==> src/rtl/ram_ctrl_pkg.sv <==
// Shared definitions for the RAM burst master: FSM state encoding and
// default address/data widths.
package ram_ctrl_pkg;

  localparam int DEF_ADDR_W = 8;
  localparam int DEF_DATA_W = 8;

  typedef enum logic [1:0] {
    IDLE  = 2'd0,
    WRITE = 2'd1,
    READ  = 2'd2,
    DRAIN = 2'd3
  } state_t;

endpackage

==> src/rtl/ram_rd_fifo2.sv <==
// Two-entry read-data FIFO between the RAM read port and the read consumer.
// Push is ignored when full, pop is ignored when empty.
module ram_rd_fifo2
  import ram_ctrl_pkg::*;
#(
  parameter int DATA_W = DEF_DATA_W
) (
  input  logic              clk,
  input  logic              rst_n,
  input  logic              push,
  input  logic [DATA_W-1:0] push_data,
  input  logic              pop,
  output logic [DATA_W-1:0] pop_data,
  output logic              full,
  output logic              empty
);

  logic [DATA_W-1:0] mem [2];
  logic              wr_ptr;
  logic              rd_ptr;
  logic [1:0]        count;
  logic              do_push;
  logic              do_pop;

  assign full    = (count == 2'd2);
  assign empty   = (count == 2'd0);
  assign do_push = push && !full;
  assign do_pop  = pop && !empty;

  // Head is forced to zero when empty so stale entries never leak out.
  assign pop_data = empty ? '0 : mem[rd_ptr];

  always_ff @(posedge clk or negedge rst_n) begin
    if (!rst_n) begin
      wr_ptr <= 1'b0;
      rd_ptr <= 1'b0;
      count  <= 2'd0;
    end else begin
      if (do_push) wr_ptr <= ~wr_ptr;
      if (do_pop)  rd_ptr <= ~rd_ptr;
      case ({do_push, do_pop})
        2'b10:   count <= count + 2'd1;
        2'b01:   count <= count - 2'd1;
        default: count <= count;
      endcase
    end
  end

  // NOTE: the storage array has no reset; clearing the pointers and count
  // makes every entry invalid, and the output mux hides stale contents.
  always_ff @(posedge clk) begin
    if (do_push) mem[wr_ptr] <= push_data;
  end

endmodule

==> src/rtl/ram_burst_master.sv <==
// Burst master for a single-port synchronous RAM with 1-cycle read latency:
// accepts write/read burst commands and sequences RAM accesses per beat.
module ram_burst_master
  import ram_ctrl_pkg::*;
#(
  parameter int ADDR_W = DEF_ADDR_W,
  parameter int DATA_W = DEF_DATA_W
) (
  input  logic              clk,
  input  logic              rst_n,
  input  logic              cmd_valid,
  output logic              cmd_ready,
  input  logic              cmd_wr,
  input  logic [ADDR_W-1:0] cmd_addr,
  input  logic [ADDR_W-1:0] cmd_len,
  input  logic              wd_valid,
  input  logic [DATA_W-1:0] wd_data,
  output logic              wd_ready,
  output logic              rd_valid,
  output logic [DATA_W-1:0] rd_data,
  input  logic              rd_ready,
  output logic              done,
  output logic              ram_en,
  output logic              ram_we,
  output logic [ADDR_W-1:0] ram_addr,
  output logic [DATA_W-1:0] ram_din,
  input  logic [DATA_W-1:0] ram_dout
);

  state_t            state;
  logic [ADDR_W-1:0] start_addr;
  logic [ADDR_W-1:0] last_beat;
  logic [ADDR_W-1:0] beat;
  logic [ADDR_W-1:0] beat_addr;
  logic              in_flight;
  logic              fifo_full;
  logic              fifo_empty;
  logic              wr_beat;
  logic              rd_issue;

  // Address arithmetic wraps naturally at ADDR_W bits.
  assign beat_addr = start_addr + beat;
  assign wr_beat   = (state == WRITE) && wd_valid;

  // Occupancy + in-flight < 2, expressed with the FIFO flags.
  assign rd_issue  = (state == READ) && (fifo_empty || (!fifo_full && !in_flight));

  assign cmd_ready = (state == IDLE);
  assign wd_ready  = wr_beat;
  assign rd_valid  = !fifo_empty;

  // NOTE: every always_comb output gets a default first, so no path can
  // leave a value unassigned and infer a latch.
  always_comb begin
    ram_en   = 1'b0;
    ram_we   = 1'b0;
    ram_addr = '0;
    ram_din  = '0;
    if (wr_beat) begin
      ram_en   = 1'b1;
      ram_we   = 1'b1;
      ram_addr = beat_addr;
      ram_din  = wd_data;
    end else if (rd_issue) begin
      ram_en   = 1'b1;
      ram_addr = beat_addr;
    end
  end

  // NOTE: sequential state uses non-blocking assignments only, so every
  // register samples the pre-edge values of its peers.
  always_ff @(posedge clk or negedge rst_n) begin
    if (!rst_n) begin
      state      <= IDLE;
      start_addr <= '0;
      last_beat  <= '0;
      beat       <= '0;
      in_flight  <= 1'b0;
      done       <= 1'b0;
    end else begin
      done      <= 1'b0;
      in_flight <= rd_issue;
      case (state)
        IDLE: begin
          if (cmd_valid) begin
            start_addr <= cmd_addr;
            last_beat  <= cmd_len;
            beat       <= '0;
            state      <= cmd_wr ? WRITE : READ;
          end
        end
        WRITE: begin
          if (wd_valid) begin
            if (beat == last_beat) begin
              state <= IDLE;
              done  <= 1'b1;
            end else begin
              beat <= beat + 1'b1;
            end
          end
        end
        READ: begin
          if (rd_issue) begin
            if (beat == last_beat) state <= DRAIN;
            else                   beat  <= beat + 1'b1;
          end
        end
        DRAIN: begin
          if (!in_flight && fifo_empty) begin
            state <= IDLE;
            done  <= 1'b1;
          end
        end
        default: state <= IDLE;
      endcase
    end
  end

  // Data for the read issued last cycle is on ram_dout now.
  ram_rd_fifo2 #(.DATA_W(DATA_W)) u_rd_fifo (
    .clk       (clk),
    .rst_n     (rst_n),
    .push      (in_flight),
    .push_data (ram_dout),
    .pop       (rd_ready),
    .pop_data  (rd_data),
    .full      (fifo_full),
    .empty     (fifo_empty)
  );

endmodule

==> config.mk <==
export PLATFORM = asap7
export DESIGN_NAME = ram_burst_master
export DESIGN_NICKNAME = d
export VERILOG_FILES = /design/src/rtl/ram_ctrl_pkg.sv /design/src/rtl/ram_rd_fifo2.sv /design/src/rtl/ram_burst_master.sv
export SDC_FILE = /design/constraint.sdc
export NUM_CORES = 1
export LEC_CHECK = 0
export ABC_AREA = 1
export BUFFER_PORTS_ARGS = -buffer_cell BUFx3_ASAP7_75t_R
export CAP_MARGIN = 20
export CORE_MARGIN = 1
export CORE_UTILIZATION = 52
export CORNER = BC
export CTS_CLUSTER_DIAMETER = 5
export CTS_CLUSTER_SIZE = 8
export DETAILED_ROUTE_END_ITERATION = 10
export PLACE_DENSITY = 0.79
export SYNTH_ARGS = -nofsm -noshare
export SYNTH_HDL_FRONTEND = slang
export SYNTH_SLANG_ARGS = --single-unit
==> constraint.sdc <==
# times in ps, capacitances in fF
create_clock -name clk -period 179 [get_ports clk]
set_input_delay 8.95 -clock clk [delete_from_list [all_inputs] [get_ports clk]]
set_output_delay 8.95 -clock clk [all_outputs]
set_load 5 [all_outputs]
==> run metrics, run 1 <==
status=finished, violations left; failing checks=hold timing, setup timing; ANT cells=0; Die X=11.7 µm; Vias=roughly 4300; CTS tree=done; Min-Delay Path Class=in2async; M3 WL=717 µm; placement-stage worst setup slack=-14.9 ps; Die H=11.7 µm; maximum clock rate=4.25 GHz; Via density=5.98; largest net degree at the start of global routing=33; Final min period=235 ps; Worst Setup Start Kind=register; Top Ports=68; Slew Limit Headroom=approximately two thirds; Reg-to-Reg End=beat[7]$_DFFE_PN0P_; leakage power=50.5 nW; die area=136 µm²; CP arrival=226 ps; worst-skew pair later-pin latency=45 ps; Yosys top cell area share=~25%; post-route setup TNS=-1230 ps; synthesized cell area=48.7 µm²; Critical Path Source=start_addr[0]$_DFFE_PN0P_; synth unique cells=32; fin. max-slew vios=0; Layout area overhead=55.5%; Port Buffer Count=67; Yosys reg bits=between 40 and 50; Pre-antenna DRT Iters=3; H-tree lvl count=2; post-route ant nets=0; Crit. End Element=output port; Finish-stage setup viols=60; crit share post-route=131%; Starting Density=~54%; pwr dens=around 53000 nW/µm²; TritonCTS Buffers=5; gr usage total=10.8%; smallest setup slack after layout=-56.1 ps; Hold Vio Cnt, Final=3; clock-pin slew on the worst setup and hold paths=37 ps; largest buffer count on any clock path=2; synth top area cells=DFFASRHQNx1 25%, NOR2x1 9.7%, DFFHQNx1 9.6%, NAND2x1 7.4%, AO21x1 6.5%; aggregate routed wire length=1250 µm; Avg WL per Cell=1.76 µm; Slew @ Worst Pin=108 ps; fillers=354; max-cap violation count=0; Hold WS=-0.426 ps; r2r worst-path depth=10; Post-Syn Area per Cell=0.132 µm²; number of global-route vias before repair=between 4000 and 5000; Core ar.=between 90 and 100 µm²; register area share after synthesis=between 30% and 40%; Nets=679; row cnt=35; Max FO, Critical Path=3; worst vdd ir=18.9 mV; Clock Tree Root=BUFx2; global-route wire length before repair=1920 µm; synthesized instance count=368; DRC viols=0; M2 wire length=just under 400 µm; Synth Warn #=1; unrepaired setup endpoints after global routing=yes; R2R Path Start=beat[0]$_DFFE_PN0P_; M4 wire length=108 µm; share of layout cells above drive strength 1=a little under three fifths; drt initial violations=64; total congestion overflow=0; CP Data Required Time=170 ps; Worst Clk Skew=approximately 4.5 ps; reg-to-reg slack, setup=-26 ps; Setup CP Type=reg2out; clk sinks=48; Yosys top cell by area=DFFASRHQNx1; Routability Congestion=approximately 0.55; HPWL after detailed placement=738 µm
[kinds of logic (layout without fill, tap and decap cells)]
family	after synthesis	in the layout	synth area share, %
other cells	1	32	0.0898
compound gates	94	94	19.9
simple gates	143	143	28.7
xor+xnor	25	25	8.41
flops	48	48	34.5
fa+ha+maj	2	2	0.689
buf+inv	55	297	7.78
[power by group]
part           internal [mW]  switching, mW  leakage, nW
sequential             0.667          0.187         6.20
combinational           1.52           1.40         43.9
clock                 0.0517          0.154        0.409
[worst max-delay path, cell delays in order (launching register included)]
cell and delay (ps):
DFFASRHQNx1 55, NOR2x2 12, INVx2 9, FAx1 25, NAND3x1 17, NOR2x1 15, NOR2x1 10, NAND2x1 12
AOI21x1 8, BUFx3 17
[timing repair]
action / 4_1_cts / 5_1_grt
resized for setup: 67 / 25
hold buffers: 71 / 6
setup buffers: 25 / 14
gates cloned: 5 / 2
endpoints found under the setup margin: 60 / 74
pin swaps: 33 / 18
endpoints found under the hold margin: 67 / 6
[through the flow]
stage | instances | cell area, µm² | total power, mW | utilization, %
floorplan | 399 | 50.4 | 2.62 | -
finish | 711 | 75.7 | 3.98 | 83.4
global placement | 586 | 62.7 | 3.18 | 69.1
CTS | 694 | 73.3 | 3.79 | 80.7
global route | 711 | 75.7 | 4.09 | 83.4
detailed placement | 586 | 62.7 | 3.21 | 69.1
[synthesized netlist by cell type (all sizes together)]
master,number
OR4,1
TIEHI,1
DFFASRHQN,32
XNOR2,9
AOI21,20
AND2,9
NAND2,50
NAND3,6
MAJ,1
INV,37
OAI22,1
FA,1
AO21,36
XOR2,16
NOR2,59
BUF,18
OA21,19
AND3,17
DFFHQN,16
NOR3,1
OAI21,18
[state kept, by name, summed over array words and instances, names as in the netlist]
register / count
beat: 8
done: 1
in_flight: 1
last_beat: 8
start_addr: 8
state: 2
u_rd_fifo.count: 2
u_rd_fifo.mem: 16
u_rd_fifo.rd_ptr: 1
u_rd_fifo.wr_ptr: 1
[worst max-delay path by stage]
| stage | depth (start not counted) | end |
|---|---|---|
| 2_1_floorplan | 8 | ram_addr[3] |
| 3_3_place_gp | 9 | ram_addr[6] |
| 3_5_place_dp | 9 | ram_addr[6] |
| 4_1_cts | 9 | ram_addr[6] |
| 5_1_grt | 9 | ram_addr[6] |
| 6_report | 9 | ram_addr[6] |
[cell usage in the layout, fill, tap and decap left out, drive strengths merged, types with 6 or more instances in the layout]
master     count
NOR2          59
INV           39
TIEHI         32
BUF          257
AND2           9
OAI21         18
OA21          19
AND3          17
DFFHQN        16
DFFASRHQN     32
NAND2         50
XOR2          16
XNOR2          9
NAND3          6
AO21          36
AOI21         20
[metal layers]
metal  track usage, %  share of wire (%)
M6                  0                  0
M4               2.75                8.6
M7                  0                  0
M5               2.42                2.2
M2               21.2                 32
M3               25.3                 57
[cell type report]
| type | instances | area, µm² | share of cell area [%] |
|---|---|---|---|
| inverters | 37 | 2.01 | 2.66 |
| well taps | 70 | 2.04 | 2.69 |
| flip-flops and latches | 48 | 16.8 | 22.2 |
| clock inverters | 3 | 0.467 | 0.616 |
| tie cells | 32 | 1.40 | 1.85 |
| repair buffers | 252 | 23.2 | 30.6 |
| multi-input cells | 264 | 29.5 | 38.9 |
| clock buffers | 5 | 0.365 | 0.481 |
Note: power is estimated with default switching activity, not from simulation.
==> run 2: changes to the inputs <==
Settings changed: ABC_AREA 1 to unset, CORE_MARGIN 1 to unset, CORE_UTILIZATION 52 to 51.
==> run 2 against run 1 <==
The run ends with setup timing unresolved. Clock power grew 28%. Synthesized cell count fell by 11%. Fmax down 2.7%. Largest cell class unchanged. Largest power group unchanged. Highest routed layer unchanged.
==> run metrics, run 2 <==
Clock Tree Root=BUFx2; worst-skew pair later-pin latency=44 ps (about the same); Avg WL per Cell=1.71 µm (-2.9%); Yosys top cell by area=DFFASRHQNx1; ANT cells=0 (unchanged); Hold WS=1.47 ps (+1.90 ps); Synth async-reset ratio=66.7% (unchanged); commonest non-fill, non-tap cells in the layout=98 x BUFx3, 78 x BUFx2, 35 x BUFx6f, 34 x NAND2x1; CP most frequent cell=OR2x2; global-route wire length before repair=1570 µm (-18%); Post-Syn Area per Cell=0.136 µm² (+2.8%); post-route ant nets=0 (unchanged); Pre-antenna DRT Iters=4 (+1); aggregate routed wire length=1070 µm (-15%); fin. max-slew vios=0 (unchanged); Nets=594 (-13%); largest buffer count on any clock path=2 (unchanged); Core ar.=85.3 µm² (-6.1%); H-tree lvl count=2 (unchanged); Final min period=242 ps (+6.61 ps); final instance area=68.8 µm² (-9.2%); max incr delay on CP=60 ps (+4 ps); most used flip-flop cell after synthesis=DFFASRHQNx1; die area=128 µm² (-5.9%); Hold Vio Cnt, Final=0 (-3); clk sinks=48 (unchanged); Synth Warn #=1 (unchanged); maximum clock rate=4.14 GHz (-2.7%); unrepaired setup endpoints after global routing=yes; number of flip-flops in the largest register=16 (unchanged); row cnt=34 (-2.9%); CP arrival=233 ps (+7 ps); Min-Delay Path Class=in2reg; Finish-stage setup viols=48 (-20%); Top Ports=68 (unchanged); slowest library cell on the worst path=DFFASRHQNx1; Routability Congestion=0.544 (-1.1%); Layout area overhead=55.0%; max-cap violation count=0 (unchanged); commonest non-fill, non-tap cell in the layout=BUFx3; Die H=11.3 µm (-3.0%); most common cell in the synthesized netlist=NAND2x1; total congestion overflow=0 (unchanged); smallest setup slack after layout=-62.7 ps (-6.61 ps); gr usage total=9.44% (-1.3 points); register area share after synthesis=37.9% (+3.4 points); synthesized cell area=44.4 µm² (-8.9%); post-route setup TNS=-848 ps (+383 ps); largest net degree at the start of global routing=33 (unchanged); TritonCTS Buffers=5 (unchanged); number of global-route vias before repair=3580 (-15%); Starting Density=52.0% (-1.6 points); Setup CP Type=reg2out; cells along the critical path=OA211x2, OR5x1, OR2x2, AND4x1, OR2x2, BUFx6f; drt initial violations=52 (-19%); CTS tree=done; synthesized instance count=326 (-11%); Die X=11.3 µm (-3.0%); failing checks=setup timing; CP bufs+invs=1 (-1); Vias=3891 (-8.5%); Post-synth top cells=35 x NAND2x1, 32 x DFFASRHQNx1, 27 x AO21x1; crit share post-route=135% (+3.7 points); HPWL after detailed placement=687 µm (-6.9%); Crit. End Element=output port; share of layout cells above drive strength 1=60.6% (+4.6 points); post-route core utilization=80.7% (-2.7 points); Worst Setup Start Kind=register; Yosys top cell area share=27.3% (+2.4 points); Worst Clk Skew=6.20 ps (+1.72 ps); Slew @ Worst Pin=111 ps (+2.18 ps); leakage power=46.0 nW (-8.8%); CP Data Required Time=170 ps (about the same); Via density=6.24 (+4.3%); Top reg by flops=u_rd_fifo.mem; synth top area cells=DFFASRHQNx1 27%, DFFHQNx1 11%, NAND2x1 6.9%, XNOR2x2 5.8%, OA21x2 5.8%; clock-pin slew on the worst setup and hold paths=37 ps (about the same); Slew Limit Headroom=65.5% (-0.68 points); worst vdd ir=14.3 mV (-25%); Yosys reg bits=48 (unchanged); Max FO, Critical Path=4 (+1); synth unique cells=46 (+44%); Port Buffer Count=67 (unchanged); pwr dens=56100 nW/µm² (+6.7%); Cell Area, Placed=55.5 µm² (-11%); DRC viols=0 (unchanged); critical path's top delay family=simple AND/OR/NAND/NOR gates; status=finished, violations left
## run 2: path summary, 6_finish.rpt
kind                                                  endpoint                     startpoint  depth (start not counted)  slack [ps]
worst max-delay path                               ram_addr[7]      start_addr[1]$_DFFE_PN0P_                          6         -63
worst min-delay path            u_rd_fifo.count[0]$_DFFE_PN0P_                       rd_ready                          4           1
worst max register to register            state[1]$_DFFE_PN0P_            beat[2]$_DFFE_PN0P_                          7         -32
worst min register to register   u_rd_fifo.mem[1][3]$_DFFE_PP_  u_rd_fifo.mem[1][3]$_DFFE_PP_                          2          47
max in group asynchronous             last_beat[6]$_DFFE_PN0P_                          rst_n                          4         139
min in group asynchronous            start_addr[3]$_DFFE_PN0P_                          rst_n                          4           7
## run 2: where the power goes
group	internal [mW]	switching, mW
sequential	0.693	0.186
combinational	1.54	1.18
clock	0.120	0.143
## run 2: cell families after synthesis
family / synth area share (%)
xor+xnor: 7.23
simple gates: 24.5
flops: 37.9
compound gates: 21.7
fa+ha+maj: 1.64
other cells: 0.0986
buf+inv: 7.00
## run 2: worst register-to-register path: stages (launching register included)
cell	delay (ps)
DFFASRHQNx1	58
BUFx3	21
BUFx6f	13
XNOR2x2	19
AND4x2	32
NAND2x2	15
OR4x1	31
AOI21x1	9
## run 2: cell type report
class | instances | area (µm²)
Inverter | 24 | 1.08
Clock inverter | 2 | 0.146
Tap cell | 68 | 1.98
Clock buffer | 6 | 0.802
Fill cell | 359 | 16.5
Tie cell | 32 | 1.40
Timing Repair Buffer | 213 | 20.4
Sequential cell | 48 | 16.8
Multi-Input combinational cell | 231 | 26.2
## run 2: metal layers
layer | vias to the layer above | routed length (µm) | share of wire, % | global-route usage, %
M4 | 52 | 108 | 10 | 2.83
M1 | 1516 | - | - | -
M3 | 260 | 559 | 52 | 20.0
M2 | 2063 | 357 | 33 | 20.4
M6 | 0 | 0 | 0 | 0
M7 | - | 0 | 0 | 0
M5 | 0 | 41 | 3.8 | 2.63
## run 2: metrics by stage
stage / power [mW] / instances / setup slack (ps)
floorplan: 2.57 / 357 / -16.8
global placement: 3.01 / 512 / -14.6
detailed placement: 3.04 / 512 / -15.3
CTS: 3.59 / 603 / -60.3
global route: 3.96 / 624 / -69.2
finish: 3.86 / 624 / -62.7
## run 2: timing repair
item	in CTS	in global routing
setup endpoints to repair	39	56
hold endpoints to repair	69	8
cloned	2	4
setup buffers	13	12
hold buffers	68	5
pin swaps	24	5
resized for setup	63	41
==> run 3: changes to the inputs <==
Settings changed: BUFFER_PORTS_ARGS -buffer_cell BUFx3_ASAP7_75t_R to unset, CORE_UTILIZATION 51 to 61, DONT_BUFFER_PORTS set to 1.
Clock period 179 ps to 280 ps, I/O delays scaled along.
==> run 3 against run 2 <==
The run now ends clean. Highest routed layer unchanged. Cell count shrank 20%. Non-clock buffer count is 115 lower. Clock power down 19%. Combinational power is 57% lower. Design area is 21% lower. Critical path depth is the same. Power decreased by 48%. Worst setup slack improved by 75 ps.
==> run metrics, run 3 (same netlist as run 2, synthesis figures left out) <==
post-route core utilization=76.1% (-4.6 points); Slew @ Worst Pin=110 ps (-0.753 ps); Pre-antenna DRT Iters=4 (unchanged); max-cap violation count=0 (unchanged); Worst Setup Start Kind=register; Worst Clk Skew=4.78 ps (-1.42 ps); Crit. End Element=output port; hold buffers post-CTS=93 (+37%); Nets=478 (-20%); Setup Fix Bufs, Post-CTS=0 (-13); share of layout cells above drive strength 1=47.5% (-13 points); Finish-stage setup viols=0 (-100%); Max FO, Critical Path=13 (+9); Die X=10.5 µm (-7.1%); DRC viols=0 (unchanged); unrepaired setup endpoints after global routing=no; Routability Congestion=0.549 (+0.90%); Hold Vio Cnt, Final=0 (unchanged); H-tree lvl count=2 (unchanged); Final min period=268 ps; clk sinks=48 (unchanged); clock-pin slew on the worst setup and hold paths=34 ps (-3 ps); aggregate routed wire length=884 µm (-17%); Port Buffer Count=0 (-100%); pwr dens=37200 nW/µm² (-34%); Critical Path Source=state[1]$_DFFE_PN0P_; commonest non-fill, non-tap cell in the layout=BUFx2; Hold WS=2.01 ps (+0.539 ps); placed insts=401 (-22%); row cnt=31 (-8.8%); Clock Tree Root=BUFx2; Setup CP Type=reg2out; Vias=3301 (-15%); Min-Delay Path Class=in2reg; min-delay src=rd_ready; Starting Density=62.5% (+10 points); die area=111 µm² (-14%); M4 wire length=67 µm (-38%); global-route wire length before repair=1440 µm (-7.9%); status=complete, no violations; ANT cells=0 (unchanged); largest net degree at the start of global routing=32 (-3.0%); Resized cells post-CTS=0 (-100%); post-route ant nets=0 (unchanged); largest buffer count on any clock path=2 (unchanged); Top reg by flops=u_rd_fifo.mem; fin. max-slew vios=0 (unchanged); gr usage total=10.0% (+0.61 points); HPWL after detailed placement=593 µm (-14%); CP arrival=254 ps (+21 ps); total congestion overflow=0 (unchanged); M3 WL=475 µm (-15%); Top Ports=68 (unchanged); leakage power=30.1 nW (-35%); R2R Path Start=beat[3]$_DFFE_PN0P_; smallest setup slack after layout=12.0 ps (+74.7 ps); TritonCTS Buffers=5 (unchanged); number of flip-flops in the largest register=16 (unchanged); commonest non-fill, non-tap cells in the layout=98 x BUFx2, 35 x NAND2x1, 32 x DFFASRHQNx1, 32 x TIEHIx1, 27 x AO21x1; Slew Limit Headroom=65.7% (+0.24 points); Via density=6.58 (+5.5%); Die H=10.5 µm (-7.1%); Layout area overhead=21.7%; worst-skew pair later-pin latency=42 ps (about the same); drt initial violations=46 (-12%); M2 wire length=292 µm (-18%); post-route setup TNS=0 ps (+848 ps); crit share post-route=a little over nine tenths; CP Data Required Time=266 ps (+96 ps); maximum clock rate=3.73 GHz; number of global-route vias before repair=3191 (-11%); Core ar.=71.0 µm² (-17%); CTS tree=done; placement-stage worst setup slack=62.4 ps (+77.7 ps); worst vdd ir=9.18 mV (-36%); Non-Filler Instances=502 (-20%); Avg WL per Cell=1.76 µm (+2.9%)
==> run 3: cell count changes in the layout (fill, tap and decap cells not counted), moves of 11 or more <==
cell / previous run / this run
AND2x2: 12 / 23
AND2x4: 13 / 1
BUFx2: 78 / 98
BUFx3: 98 / 5
BUFx6f: 35 / 0
==> run 3: layout make-up <==
type / instances / area, µm²
multi-input cells: 230 / 24.4
tie cells: 32 / 1.40
well taps: 62 / 1.81
clock buffers: 7 / 1.24
repair buffers: 98 / 7.22
flip-flops and latches: 48 / 16.8
fillers: 303 / 17.0
inverters: 24 / 1.06
clock inverters: 1 / 0.0583
==> run 3: per-stage QoR <==
| stage | instance area, µm² | power (mW) |
|---|---|---|
| after floorplan | 45.7 | 1.63 |
| after global placement | 45.9 | 1.67 |
| after detailed placement | 45.9 | 1.68 |
| after CTS | 54.0 | 2.00 |
| after global routing | 54.0 | 2.07 |
| final | 54.0 | 2.01 |
==> run 3: routing by layer <==
layer	GRT usage, %	vias to the layer above	part of all wire (%)
M7	0	-	0
M6	0	0	0
M5	3.56	0	5.5
M4	2.83	60	7.6
M3	22.8	187	54
M2	19.4	1771	33
M1	-	1283	-
==> run 3: worst paths after layout <==
check,slack [ps],depth (start not counted),endpoint
worst max-delay path,12,6,ram_addr[7]
worst min-delay path,2,4,u_rd_fifo.count[0]$_DFFE_PN0P_
worst max register to register,50,7,state[1]$_DFFE_PN0P_
worst min register to register,47,2,u_rd_fifo.mem[1][0]$_DFFE_PP_
max in group asynchronous,221,5,u_rd_fifo.count[0]$_DFFE_PN0P_
min in group asynchronous,9,5,beat[0]$_DFFE_PN0P_
==> run 3: where the power goes <==
part           switching [mW]  total [mW]  internal [mW]  leakage (nW)
registers               0.179       0.622          0.444          5.97
clock network          0.0901       0.211          0.121          1.16
logic                   0.560        1.17          0.613          22.9
==> run 3: critical path, stage by stage, from the launching register on <==
cell and delay, ps:
DFFASRHQNx1 80, NAND2x1 30, NOR2x1 16, AOI21x1 25
INVx2 19, AND4x1 15, OR2x2 22
